===== src/rtl/cmp_tree.sv =====
`timescale 1ns/1ps
// Pipelined signed min/max reduction tree with a single global advance enable.
// Define CMP_TREE_IDX_EN to add the idx_o port and per-stage winner-index registers.
module cmp_tree #(
   parameter int WORD_LEN = 16,
   parameter int N_IN     = 8,
   localparam int LEVELS  = (N_IN > 1) ? $clog2(N_IN) : 1,
   localparam int IDX_W   = (N_IN > 1) ? $clog2(N_IN) : 1
) (
   input  logic                       clk_i,
   input  logic                       rst_i,
   input  logic                       cmp_type_i,
   input  logic [N_IN*WORD_LEN-1:0]   x_i,
   input  logic                       s_valid_i,
   output logic                       s_ready_o,
   output logic signed [WORD_LEN-1:0] y_o,
`ifdef CMP_TREE_IDX_EN
   output logic [IDX_W-1:0]           idx_o,
`endif
   output logic                       m_valid_o,
   input  logic                       m_ready_i
);

   // Number of live entries after l pairing levels.
   function automatic int lvl_cnt(input int l);
      return (N_IN + (1 << l) - 1) >> l;
   endfunction

   logic signed [WORD_LEN-1:0] dat_q [LEVELS][N_IN];
   logic signed [WORD_LEN-1:0] dat_d [LEVELS][N_IN];
   logic                       mode_q [LEVELS];
   logic                       mode_d [LEVELS];
   logic [LEVELS-1:0]          vld_q;
   logic [LEVELS-1:0]          vld_d;
`ifdef CMP_TREE_IDX_EN
   logic [IDX_W-1:0]           idx_q [LEVELS][N_IN];
   logic [IDX_W-1:0]           idx_d [LEVELS][N_IN];
   logic [IDX_W-1:0]           ia;
   logic [IDX_W-1:0]           ib;
`endif
   logic signed [WORD_LEN-1:0] a;
   logic signed [WORD_LEN-1:0] b;
   logic                       m;
   logic                       take_b;
   logic                       adv;

   assign adv       = ~m_valid_o | m_ready_i;
   assign s_ready_o = adv;

   // Next state is forced to zero under reset so one register process covers both cases.
   always_comb begin
      a      = '0;
      b      = '0;
      m      = 1'b0;
      take_b = 1'b0;
      vld_d  = '0;
`ifdef CMP_TREE_IDX_EN
      ia = '0;
      ib = '0;
`endif
      for (int l = 0; l < LEVELS; l++) begin
         mode_d[l] = 1'b0;
         for (int j = 0; j < N_IN; j++) begin
            dat_d[l][j] = '0;
`ifdef CMP_TREE_IDX_EN
            idx_d[l][j] = '0;
`endif
         end
      end
      if (!rst_i) begin
         for (int l = 0; l < LEVELS; l++) begin
            if (l == 0) begin
               m        = cmp_type_i;
               vld_d[0] = s_valid_i;
            end else begin
               m        = mode_q[l-1];
               vld_d[l] = vld_q[l-1];
            end
            mode_d[l] = m;
            for (int j = 0; j < N_IN; j++) begin
               if (j < lvl_cnt(l + 1)) begin
                  take_b = 1'b0;
                  if (l == 0) a = x_i[2*j*WORD_LEN +: WORD_LEN];
                  else        a = dat_q[l-1][2*j];
`ifdef CMP_TREE_IDX_EN
                  if (l == 0) ia = IDX_W'(2*j);
                  else        ia = idx_q[l-1][2*j];
`endif
                  // Odd last entry has no partner and passes through unchanged.
                  if (2*j + 1 < lvl_cnt(l)) begin
                     if (l == 0) b = x_i[(2*j+1)*WORD_LEN +: WORD_LEN];
                     else        b = dat_q[l-1][2*j+1];
`ifdef CMP_TREE_IDX_EN
                     if (l == 0) ib = IDX_W'(2*j + 1);
                     else        ib = idx_q[l-1][2*j+1];
`endif
                     // Strict compare keeps the left entry on ties.
                     take_b = m ? (b > a) : (b < a);
                  end
                  dat_d[l][j] = take_b ? b : a;
`ifdef CMP_TREE_IDX_EN
                  idx_d[l][j] = take_b ? ib : ia;
`endif
               end
            end
         end
      end
   end

   always_ff @(posedge clk_i) begin
      if (rst_i || adv) begin
         dat_q  <= dat_d;
         mode_q <= mode_d;
         vld_q  <= vld_d;
`ifdef CMP_TREE_IDX_EN
         idx_q  <= idx_d;
`endif
      end
   end

   assign y_o       = dat_q[LEVELS-1][0];
   assign m_valid_o = vld_q[LEVELS-1];
`ifdef CMP_TREE_IDX_EN
   assign idx_o     = idx_q[LEVELS-1][0];
`endif

endmodule


===== config.mk =====
export PLATFORM = ihp-sg13g2
export DESIGN_NAME = cmp_tree
export DESIGN_NICKNAME = d
export VERILOG_FILES = /design/src/rtl/cmp_tree.sv
export SDC_FILE = /design/constraint.sdc
export NUM_CORES = 1
export LEC_CHECK = 0
export ABC_CLOCK_PERIOD_IN_PS = 3940
export BUFFER_PORTS_ARGS = -buffer_cell sg13g2_buf_2
export CORE_MARGIN = 20
export CORE_UTILIZATION = 35
export CTS_BUF_LIST = sg13g2_buf_16
export DETAILED_ROUTE_END_ITERATION = 10
export PLACE_DENSITY = 0.53
export SYNTH_ARGS = -nofsm -noshare
export SYNTH_HDL_FRONTEND = slang
export SYNTH_SLANG_ARGS = --single-unit

===== constraint.sdc =====
create_clock -name clk_i -period 3.94 [get_ports clk_i]
set_clock_uncertainty 0.05 [all_clocks]
set_input_delay 0.394 -clock clk_i [delete_from_list [all_inputs] [get_ports clk_i]]
set_output_delay 0.394 -clock clk_i [all_outputs]
set_load 0.1 [all_outputs]

==> results of run 1 <==
-- logic make-up after synthesis --
family / count (synthesis) / share of synthesized area
xor+xnor: 49 / 0.0441
buf+inv: 218 / 0.0900
compound gates: 275 / 0.167
other cells: 1 / 0.000451
flops: 117 / 0.356
simple gates: 443 / 0.237
mux: 94 / 0.106
-- how the worst max path moves through the flow --
stage                     from    endpoint  slack, ns  cells after the start
global route        dat_q[365]  dat_q[254]       1.62                     11
global placement       x_i[13]  dat_q[371]       1.62                     13
detailed placement     x_i[70]  dat_q[344]       1.59                     13
floorplan              x_i[61]  dat_q[359]       2.08                     12
finish              dat_q[365]  dat_q[254]       1.77                     11
CTS                 dat_q[360]  dat_q[254]       1.78                     12
-- power by group --
group          switching (W)  internal [W]  total (W)
logic               0.000409      0.000350   0.000759
clock network       0.000585       0.00181    0.00239
registers          0.0000875       0.00176    0.00185
total                0.00108       0.00392    0.00500
-- placed cells by master, fill, tap and decap left out, types with 10 or more instances in the layout --
| cell type | count |
|---|---|
| xnor2_1 | 20 |
| inv_1 | 150 |
| nor4_1 | 17 |
| nor2b_1 | 38 |
| buf_16 | 49 |
| nor2_1 | 123 |
| a21oi_1 | 96 |
| dfrbpq_1 | 117 |
| nand3_1 | 14 |
| buf_1 | 75 |
| mux2_1 | 94 |
| a221oi_1 | 19 |
| nor3_1 | 80 |
| nand2b_1 | 56 |
| a21oi_2 | 10 |
| nand4_1 | 16 |
| tiehi | 117 |
| o21ai_1 | 137 |
| and2_1 | 29 |
| buf_2 | 150 |
| xor2_1 | 29 |
| nand2_1 | 57 |
-- stage by stage --
step | std cells | util | hold slack [ns] | area, um^2
after floorplan | 1313 | - | 0.220 | 17000
after global placement | 1459 | 0.401 | 0.233 | 18200
after detailed placement | 1459 | 0.401 | 0.236 | 18200
after CTS | 1519 | 0.451 | 0.219 | 20400
after global routing | 1519 | 0.451 | 0.232 | 20400
final | 1519 | 0.451 | 0.237 | 20400
-- sequential cells by signal, indices dropped and copies added (netlist names) --
name	count
vld_q	3
mode_q	2
y_o	16
dat_q	96
-- critical path: cells and delay by family, from the launching register on --
kind	cells	cell delay, ns
DFF	1	0.27
and+or+nand+nor	4	0.73
muxes	2	0.39
buffers and inverters	2	0.36
AOI/OAI and AO/OA	3	0.25
-- final cells by class --
type                       instances  area, um^2
clock buffer                      49        2220
clock inverter                    11        59.9
fill                            2861       24900
inverter                         139         757
multi-input combinational        861        8920
sequential                       117        5730
tie                              117         849
timing repair buffer             225        1910
-- routing by layer --
| metal | vias up | routed length (um) |
|---|---|---|
| Metal2 | 3696 | 19300 |
| Metal1 | 4639 | - |
| Metal5 | - | 0 |
| Metal4 | 0 | 445 |
| Metal3 | 79 | 17100 |
==> results by group, run 1 <==
Run status
  • Status: complete, but fails checks
  • Failing checks: fanout limit

Critical path
  • Slowest CP cell: nor3_1
  • RR Startpoint: dat_q[365]
  • CP required: just over 4 ns
  • Crit path largest cell delay: 0.28 ns
  • R2r worst-path depth: 11
  • Crit Path Class: flop to flop
  • Worst-path cell chain: nand2b_1 -> nand4_1 -> nor3_1 -> and2_1 -> a221oi_1 -> a21oi_1 -> mux2_1 -> buf_1 -> buf_1 -> mux2_1 -> a21oi_1
  • Type of origin of the critical path: flop
  • Critical path arrival: ~2.3 ns
  • Critical Path Sink Type: flop
  • FF-to-FF setup slack: roughly 1.8 ns
  • Reg2reg end: dat_q[254]
  • Crit path max fanout: 8

Clock network
  • Setup repair bufs after CTS: 0
  • CTS max path bufs: 3
  • CTS Sinks: 117
  • Clk root buf: buf_16
  • TritonCTS clock tree: built
  • CTS clk-pin slew, worst paths: approximately 0.020 ns
  • Post-CTS sizing: 0
  • Hold-fix buffers at CTS: 0
  • Clock buffer count from CTS: just under 50
  • Skew-Pair Late Insertion Delay: 0.29 ns
  • H-tree depth: 5

Logic synthesis
  • Post-synth top area cell: dfrbpq_1
  • Syn avg cell area: 13.5 um^2
  • Synth unique cells: 33
  • Seq/Total Area, Yosys: 0.356
  • Top post-synthesis cells by area: dfrbpq_1 (36%), mux2_1 (11%), o21ai_1 (7.7%)
  • Top FF cell, synth: dfrbpq_1
  • Yosys warns: 1
  • Top-count cell post-synth: inv_1
  • Synth cell count leaders: inv_1 (139), o21ai_1 (137), nor2_1 (123), dfrbpq_1 (117), a21oi_1 (96)
  • Mapped Area: around 0.016 mm^2
  • Post-synth top area share: 0.356
  • #FFs+latches synth: roughly 120
  • Post-synthesis cell count: around 1200

GRT
  • First-pass GRT wire length: 57500 um
  • GRT Max-Usage Layer: Metal2
  • Global Route Metal4 Usage: 0
  • GRT overflow: 0
  • Pin count of the biggest net entering global routing: 17
  • GRT Total Usage: 0.0757
  • Initial antenna violation count: 0
  • Metal2 Use GR: 0.180
  • GR Metal3 Demand/Resource: 0.128
  • Vias in the first global route: 8905

Die
  • Height of the die: approximately 250 um
  • Die width: approximately 250 um
  • Die area: between 0.06 and 0.07 mm^2
  • Core Region: about 0.045 mm^2
  • # Taps: 0
  • Initial Utilization: 0.356
  • I/O pins: 151
  • Rows: 56

Detailed routing
  • Remaining DRCs: 0
  • Detailed Route Iter0 Violations: ~270
  • Final wirelength: 36800 um
  • Final ANT Viol Nets: 0
  • WL/cell: 24.2 um
  • Vias per Instance: 5.54
  • Detailed-router iteration count before antenna repair: 4
  • Total number of vias: roughly 8400

STA
  • Final setup fails: 0
  • Max Freq: approximately 460 MHz
  • Min Tclk post-route: 2.17 ns
  • RSZ-0062 raised after global routing: no
  • Setup tns final: 0 ns
  • Fin crit share: 0.551
  • Max-fanout violation count: 1
  • PnR worst setup slack: ~1.8 ns
  • Worst-margin pin slew: roughly 0.27 ns
  • Slew Limit Headroom: 0.893
  • Hold Vio Cnt, Final: 0
  • Slew Limit Fails: 0

Cells and area
  • Layout area overhead: 26.9%
  • Share of layout cells above drive strength 1: 0.139
  • ANT cells: 0
  • # nets final: around 1600

Place
  • IO buf count: 150
  • DP Worst Slack: about 1.6 ns
  • Final Wtd Congestion: between 0.5 and 0.6
  • Dpl hpwl: a little over 30000 um

Power
  • Pwr dens: 245 mW/mm^2
  • Max VDD drop: about 4600 uV
  • Leakage power: approximately 1700 nW
  • Total power: approximately 0.005 W

Hold path
  • Hold Path End: vld_q[2]
  • Hold crit path type: flop to flop
  • Hold path startpoint: vld_q[1]
  • Hold Path Stages: 2

Flow run
  • Max-cap violations: 0
Power figures use the tool's default switching activity.
==> run 2, diff against run 1 <==
--- a/config.mk
+++ b/config.mk
@@ -5,7 +5,8 @@
 export SDC_FILE = /design/constraint.sdc
 export NUM_CORES = 1
 export LEC_CHECK = 0
-export ABC_CLOCK_PERIOD_IN_PS = 3940
+export ABC_AREA = 1
+export ABC_CLOCK_PERIOD_IN_PS = 2100
 export BUFFER_PORTS_ARGS = -buffer_cell sg13g2_buf_2
 export CORE_MARGIN = 20
 export CORE_UTILIZATION = 35
==> constraint.sdc (replaced) <==
create_clock -name clk_i -period 2.1 [get_ports clk_i]
set_clock_uncertainty 0.05 [all_clocks]
set_input_delay 0.21 -clock clk_i [delete_from_list [all_inputs] [get_ports clk_i]]
set_output_delay 0.21 -clock clk_i [all_outputs]
set_load 0.1 [all_outputs]
==> results by group, run 2 <==
Cells and area
  • Share of layout cells above drive strength 1: 0.201
  • Most frequent cells in the layout: nand2_1 (306), inv_1 (210), nand3_1 (159)
  • ANT cells: 0
  • Largest Register: dat_q
  • Fin util: 0.448
  • # nets final: 1793
  • Fill cell count: 2971
  • Multi-input gate area: 0.00820 mm^2
  • Layout area overhead: 26.1%
  • Most common cell after layout, fill and taps aside: nand2_1
  • Max reg flops: 96
  • Register area: roughly 0.0057 mm^2

Logic synthesis
  • Syn avg cell area: 12.2 um^2
  • Yosys warns: 1
  • #FFs+latches synth: around 120
  • Synth unique cells: 38
  • Post-synth top area cell: dfrbpq_1
  • Top post-synthesis cells by area: dfrbpq_1 (36%), nand2_1 (14%), nand3_1 (8.9%)
  • Top FF cell, synth: dfrbpq_1
  • Synth cell count leaders: nand2_1 (306), inv_1 (199), nand3_1 (159), dfrbpq_1 (117), o21ai_1 (86)
  • Post-synth top area share: 0.355
  • Seq/Total Area, Yosys: 0.355
  • Mapped Area: between 0.015 and 0.02 mm^2
  • Top-count cell post-synth: nand2_1
  • Post-synthesis cell count: between 1000 and 1500

STA
  • RSZ-0062 raised after global routing: no
  • Max-fanout violation count: 1
  • Fin crit share: 0.876
  • Min Tclk post-route: between 1.5 and 2 ns
  • Max Freq: around 540 MHz
  • Final setup fails: 0
  • Slew Limit Headroom: 0.850
  • Min Hold Slack: a little under 0.06 ns
  • Setup tns final: 0 ns
  • Hold Vio Cnt, Final: 0
  • Slew Limit Fails: 0
  • Worst-margin pin slew: around 0.38 ns

GRT
  • GRT Total Usage: 0.0757
  • Global Route Metal4 Usage: 0.00100
  • GRT overflow: 0
  • First-pass GRT wire length: 57800 um
  • Initial antenna violation count: 0
  • GRT Max-Usage Layer: Metal2
  • Vias in the first global route: 9364
  • Pin count of the biggest net entering global routing: 17
  • GR Metal3 Demand/Resource: 0.138
  • Metal2 Use GR: 0.166

Power
  • Total power: approximately 0.010 W
  • Pwr dens: 508 mW/mm^2
  • Leakage power: ~1700 nW
  • Max VDD drop: approximately 18000 uV

Run status
  • Failing checks: fanout limit
  • Status: complete, but fails checks

Detailed routing
  • Final ANT Viol Nets: 0
  • Final wirelength: ~37000 um
  • Vias per Instance: roughly 5.2
  • Total number of vias: between 8000 and 9000
  • Detailed Route Iter0 Violations: ~290
  • Remaining DRCs: 0
  • WL/cell: roughly 22 um
  • Detailed-router iteration count before antenna repair: 4

Die
  • Initial Utilization: 0.355
  • Die area: around 0.065 mm^2
  • Rows: 56
  • Height of the die: approximately 250 um
  • Core Region: ~0.045 mm^2
  • # Taps: 0
  • I/O pins: approximately 150
  • Die width: 255 um

Critical path
  • CP required: about 2.2 ns
  • Type of origin of the critical path: flop
  • Critical Path Sink Type: flop
  • R2r worst-path depth: 15
  • Critical path arrival: about 1.9 ns
  • Crit path max fanout: 7
  • Crit Path Class: flop to flop

Place
  • Final Wtd Congestion: roughly 0.54
  • IO buf count: 150
  • Dpl hpwl: about 31000 um

Clock network
  • Clock buffer count from CTS: 49
  • Post-CTS sizing: 0
  • CTS Sinks: 117
  • CTS clk-pin slew, worst paths: around 0.02 ns
  • Skew-Pair Late Insertion Delay: between 0.2 and 0.3 ns
  • Setup repair bufs after CTS: 0
  • H-tree depth: 5
  • Clk root buf: buf_16
  • CTS max path bufs: 3
  • TritonCTS clock tree: built

Hold path
  • Hold Path Stages: 3
  • Hold crit path type: input pin to flop

Flow run
  • Max-cap violations: 0
-- run 2: changes by cell type in the layout (fill, tap and decap cells not counted), moves of 26 or more --
cell | previous run | this run
nand2_1 | 57 | 306
nand3_1 | 14 | 159
mux2_1 | 94 | 0
nand2_2 | 0 | 85
nor3_1 | 80 | 11
a21oi_1 | 96 | 34
inv_1 | 150 | 210
o21ai_1 | 137 | 86
nor2_1 | 123 | 81
a22oi_1 | 7 | 42
nor2b_1 | 38 | 10
and2_1 | 29 | 2
xor2_1 | 29 | 3
-- run 2: cell type report --
| type | count | share of cell area |
|---|---|---|
| clock inverter | 11 | 0.00294 |
| inverter | 220 | 0.0646 |
| sequential | 117 | 0.282 |
| clock buffer | 49 | 0.109 |
| tie | 117 | 0.0417 |
| timing repair buffer | 230 | 0.0967 |
| multi-input combinational | 925 | 0.403 |
-- run 2: stage by stage --
stage / instance area (um^2) / cells / worst slack [ns]
after floorplan: 17000 / 1443 / 0.392
after global placement: 18000 / 1608 / 0.176
after detailed placement: 18000 / 1608 / 0.140
after CTS: 20300 / 1669 / 0.243
after global routing: 20300 / 1669 / 0.108
final: 20300 / 1669 / 0.260
-- run 2: path summary, 6_finish.rpt --
| kind | startpoint | to | slack, ns |
|---|---|---|---|
| setup / recovery | dat_q[362] | dat_q[254] | 0.26 |
| setup reg to reg | dat_q[362] | dat_q[254] | 0.26 |
| hold reg to reg | y_o[8] | y_o[8] | 0.24 |
| hold / removal | s_valid_i | vld_q[0] | 0.06 |
-- run 2: report_power, final --
group,switching (W),internal (W)
logic,0.00152,0.000686
clock network,0.00108,0.00339
registers,0.000168,0.00351
total,0.00276,0.00758
-- run 2: cell families after synthesis --
kind of cell / after synthesis / share of synthesized area
AND/OR/NAND/NOR: 743 / 0.395
buffers and inverters: 284 / 0.136
AO/OA/AOI/OAI: 174 / 0.106
XOR/XNOR: 8 / 0.00720
other: 1 / 0.000450
flip-flops: 117 / 0.355
-- run 2: worst max-delay path, stage by stage, from the launching register on --
cell	delay, ns
dfrbpq_1	0.22
nor2_2	0.07
inv_4	0.03
nand2b_1	0.06
a221oi_1	0.12
nand3_1	0.16
nor2_2	0.07
a21oi_1	0.07
o21ai_1	0.11
nand2_2	0.06
nand2_1	0.05
nand2_2	0.21
buf_1	0.20
nand2_2	0.05
nand3_1	0.10
o21ai_1	0.06
-- run 2: routing by layer --
layer / wire length [um] / up-vias
Metal1: - / 4877
Metal2: 18000 / 3712
Metal3: 18200 / 112
Metal4: 673 / 0
Metal5: 0 / -
-- run 2: what timing repair did --
item / in CTS / in global routing
setup endpoints to repair: 0 / 0
endpoints found under the hold margin: 1 / 0
hold buffers: 1 / 0
==> run 3, diff against run 2 <==
--- a/config.mk
+++ b/config.mk
@@ -5,14 +5,13 @@
 export SDC_FILE = /design/constraint.sdc
 export NUM_CORES = 1
 export LEC_CHECK = 0
-export ABC_AREA = 1
 export ABC_CLOCK_PERIOD_IN_PS = 2100
 export BUFFER_PORTS_ARGS = -buffer_cell sg13g2_buf_2
 export CORE_MARGIN = 20
 export CORE_UTILIZATION = 35
 export CTS_BUF_LIST = sg13g2_buf_16
 export DETAILED_ROUTE_END_ITERATION = 10
-export PLACE_DENSITY = 0.53
+export PLACE_DENSITY = 0.51
 export SYNTH_ARGS = -nofsm -noshare
 export SYNTH_HDL_FRONTEND = slang
 export SYNTH_SLANG_ARGS = --single-unit
==> results by group, run 3 (synthesized netlist as in run 1, its figures left out) <==
STA
  • Max-fanout violation count: 1
  • Setup tns final: 0 ns
  • Final setup fails: 0
  • Max Freq: around 510 MHz
  • Fin crit share: 0.933
  • Min Tclk post-route: 1.96 ns
  • Slew Limit Fails: 0
  • PnR worst setup slack: 0.140 ns
  • Slew Limit Headroom: 0.884
  • RSZ-0062 raised after global routing: no
  • Worst-margin pin slew: about 0.29 ns
  • Hold Vio Cnt, Final: 0

Critical path
  • Crit Path Class: flop to flop
  • FF-to-FF setup slack: between 0.1 and 0.15 ns
  • Slowest CP cell: nand4_1
  • Critical Path Sink Type: flop
  • CP required: 2.21 ns
  • Crit path largest cell delay: ~0.21 ns
  • Crit path buf inv count: 1
  • Type of origin of the critical path: flop
  • Crit path max fanout: 5
  • Worst-path cell chain: xor2_1 -> nor4_2 -> nand4_1 -> nor3_2 -> a221oi_1 -> a21oi_1 -> o21ai_1 -> mux2_1 -> buf_1 -> mux2_1 -> a21oi_2
  • Cell mode on critical path: mux2_1
  • Critical path arrival: roughly 2.1 ns
  • Family with the most delay on the worst path: simple AND/OR/NAND/NOR gates

GRT
  • Pin count of the biggest net entering global routing: 17
  • First-pass GRT wire length: approximately 60000 um
  • GRT overflow: 0
  • Vias in the first global route: just over 9000
  • GRT Total Usage: 0.0781
  • Initial antenna violation count: 0

Run status
  • Failing checks: fanout limit
  • Status: complete, but fails checks

Power
  • Total power: 0.00943 W
  • Pwr dens: roughly 460 mW/mm^2
  • Max VDD drop: around 5300 uV
  • Leakage power: between 1500 and 2000 nW

Place
  • Final Wtd Congestion: 0.543
  • IO buf count: 150
  • DP Worst Slack: 0.0739 ns
  • Dpl hpwl: between 30000 and 40000 um

Cells and area
  • Max reg flops: 96
  • ANT cells: 0
  • Largest Register: dat_q
  • Multi-input gate area: 0.00893 mm^2
  • Layout area overhead: 28.3%
  • Share of layout cells above drive strength 1: 0.147
  • Register area: 0.00573 mm^2
  • Fill cell count: 2824
  • Most common cell after layout, fill and taps aside: buf_2
  • Most frequent cells in the layout: buf_2 (160), inv_1 (150), o21ai_1 (137)
  • # nets final: 1665

Die
  • Height of the die: between 200 and 300 um
  • I/O pins: 151
  • Rows: 56
  • # Taps: 0
  • Core Region: 0.0453 mm^2
  • Initial Utilization: 0.356
  • Die area: 0.0648 mm^2
  • Die width: 255 um

Detailed routing
  • WL/cell: about 25 um
  • Total number of vias: approximately 8600
  • Detailed-router iteration count before antenna repair: 4
  • Final ANT Viol Nets: 0
  • Final wirelength: ~38000 um
  • Detailed Route Iter0 Violations: 259
  • Remaining DRCs: 0
  • Vias per Instance: between 5 and 6

Clock network
  • Hold-fix buffers at CTS: 0
  • Setup repair bufs after CTS: 0
  • TritonCTS clock tree: built
  • Clk root buf: buf_16
  • CTS clk-pin slew, worst paths: about 0.020 ns
  • Skew-Pair Late Insertion Delay: about 0.28 ns
  • H-tree depth: 5
  • CTS Sinks: 117
  • Clock buffer count from CTS: 49
  • CTS max path bufs: 3

Flow run
  • Max-cap violations: 0

Hold path
  • Hold crit path type: input pin to flop
==> run 3: cell count changes in the layout (fill, tap and decap cells not counted), moves of 60 or more <==
cell     change
nor3_1      +68
nand3_1    -145
nand2_1    -249
nand2_2     -85
inv_1       -60
a21oi_1     +62
mux2_1      +94
==> run 3: final timing paths <==
| check | startpoint | to | cells past startpoint |
|---|---|---|---|
| setup / recovery | dat_q[237] | y_o[6] | 11 |
| hold / removal | rst_i | vld_q[0] | 2 |
| setup reg to reg | dat_q[237] | y_o[6] | 11 |
| hold reg to reg | vld_q[0] | vld_q[0] | 2 |
==> run 3: timing repair <==
action	4_1_cts	5_1_grt
hold endpoints to repair	0	0
endpoints found under the setup margin	0	4
resized for setup	0	1
==> run 3: layout make-up <==
type / count / share of cell area
inverter: 139 / 0.0366
tie: 117 / 0.0411
timing repair buffer: 247 / 0.103
clock inverter: 11 / 0.00290
multi-input combinational: 861 / 0.432
sequential: 117 / 0.277
clock buffer: 49 / 0.108
==> run 3: per-layer routing <==
layer   GRT usage  vias up  routed length [um]
Metal1          -     4686                   -
Metal4          0        0                 765
Metal2      0.180     3798               19400
Metal5          0        -                   0
Metal3      0.136       91               18000
==> run 3: stage by stage <==
step	cells	hold slack [ns]	util	area, um^2
2_1_floorplan	1313	0.220	-	17000
3_3_place_gp	1481	0.232	0.406	18400
3_5_place_dp	1481	0.234	0.406	18400
4_1_cts	1541	0.00429	0.456	20700
5_1_grt	1541	0.00594	0.456	20700
6_report	1541	0.0360	0.456	20700
==> run 3: report_power, final <==
part / switching [W] / total, W / internal [W]
registers: 0.000150 / 0.00346 / 0.00331
logic: 0.000803 / 0.00148 / 0.000680
clock network: 0.00110 / 0.00449 / 0.00339
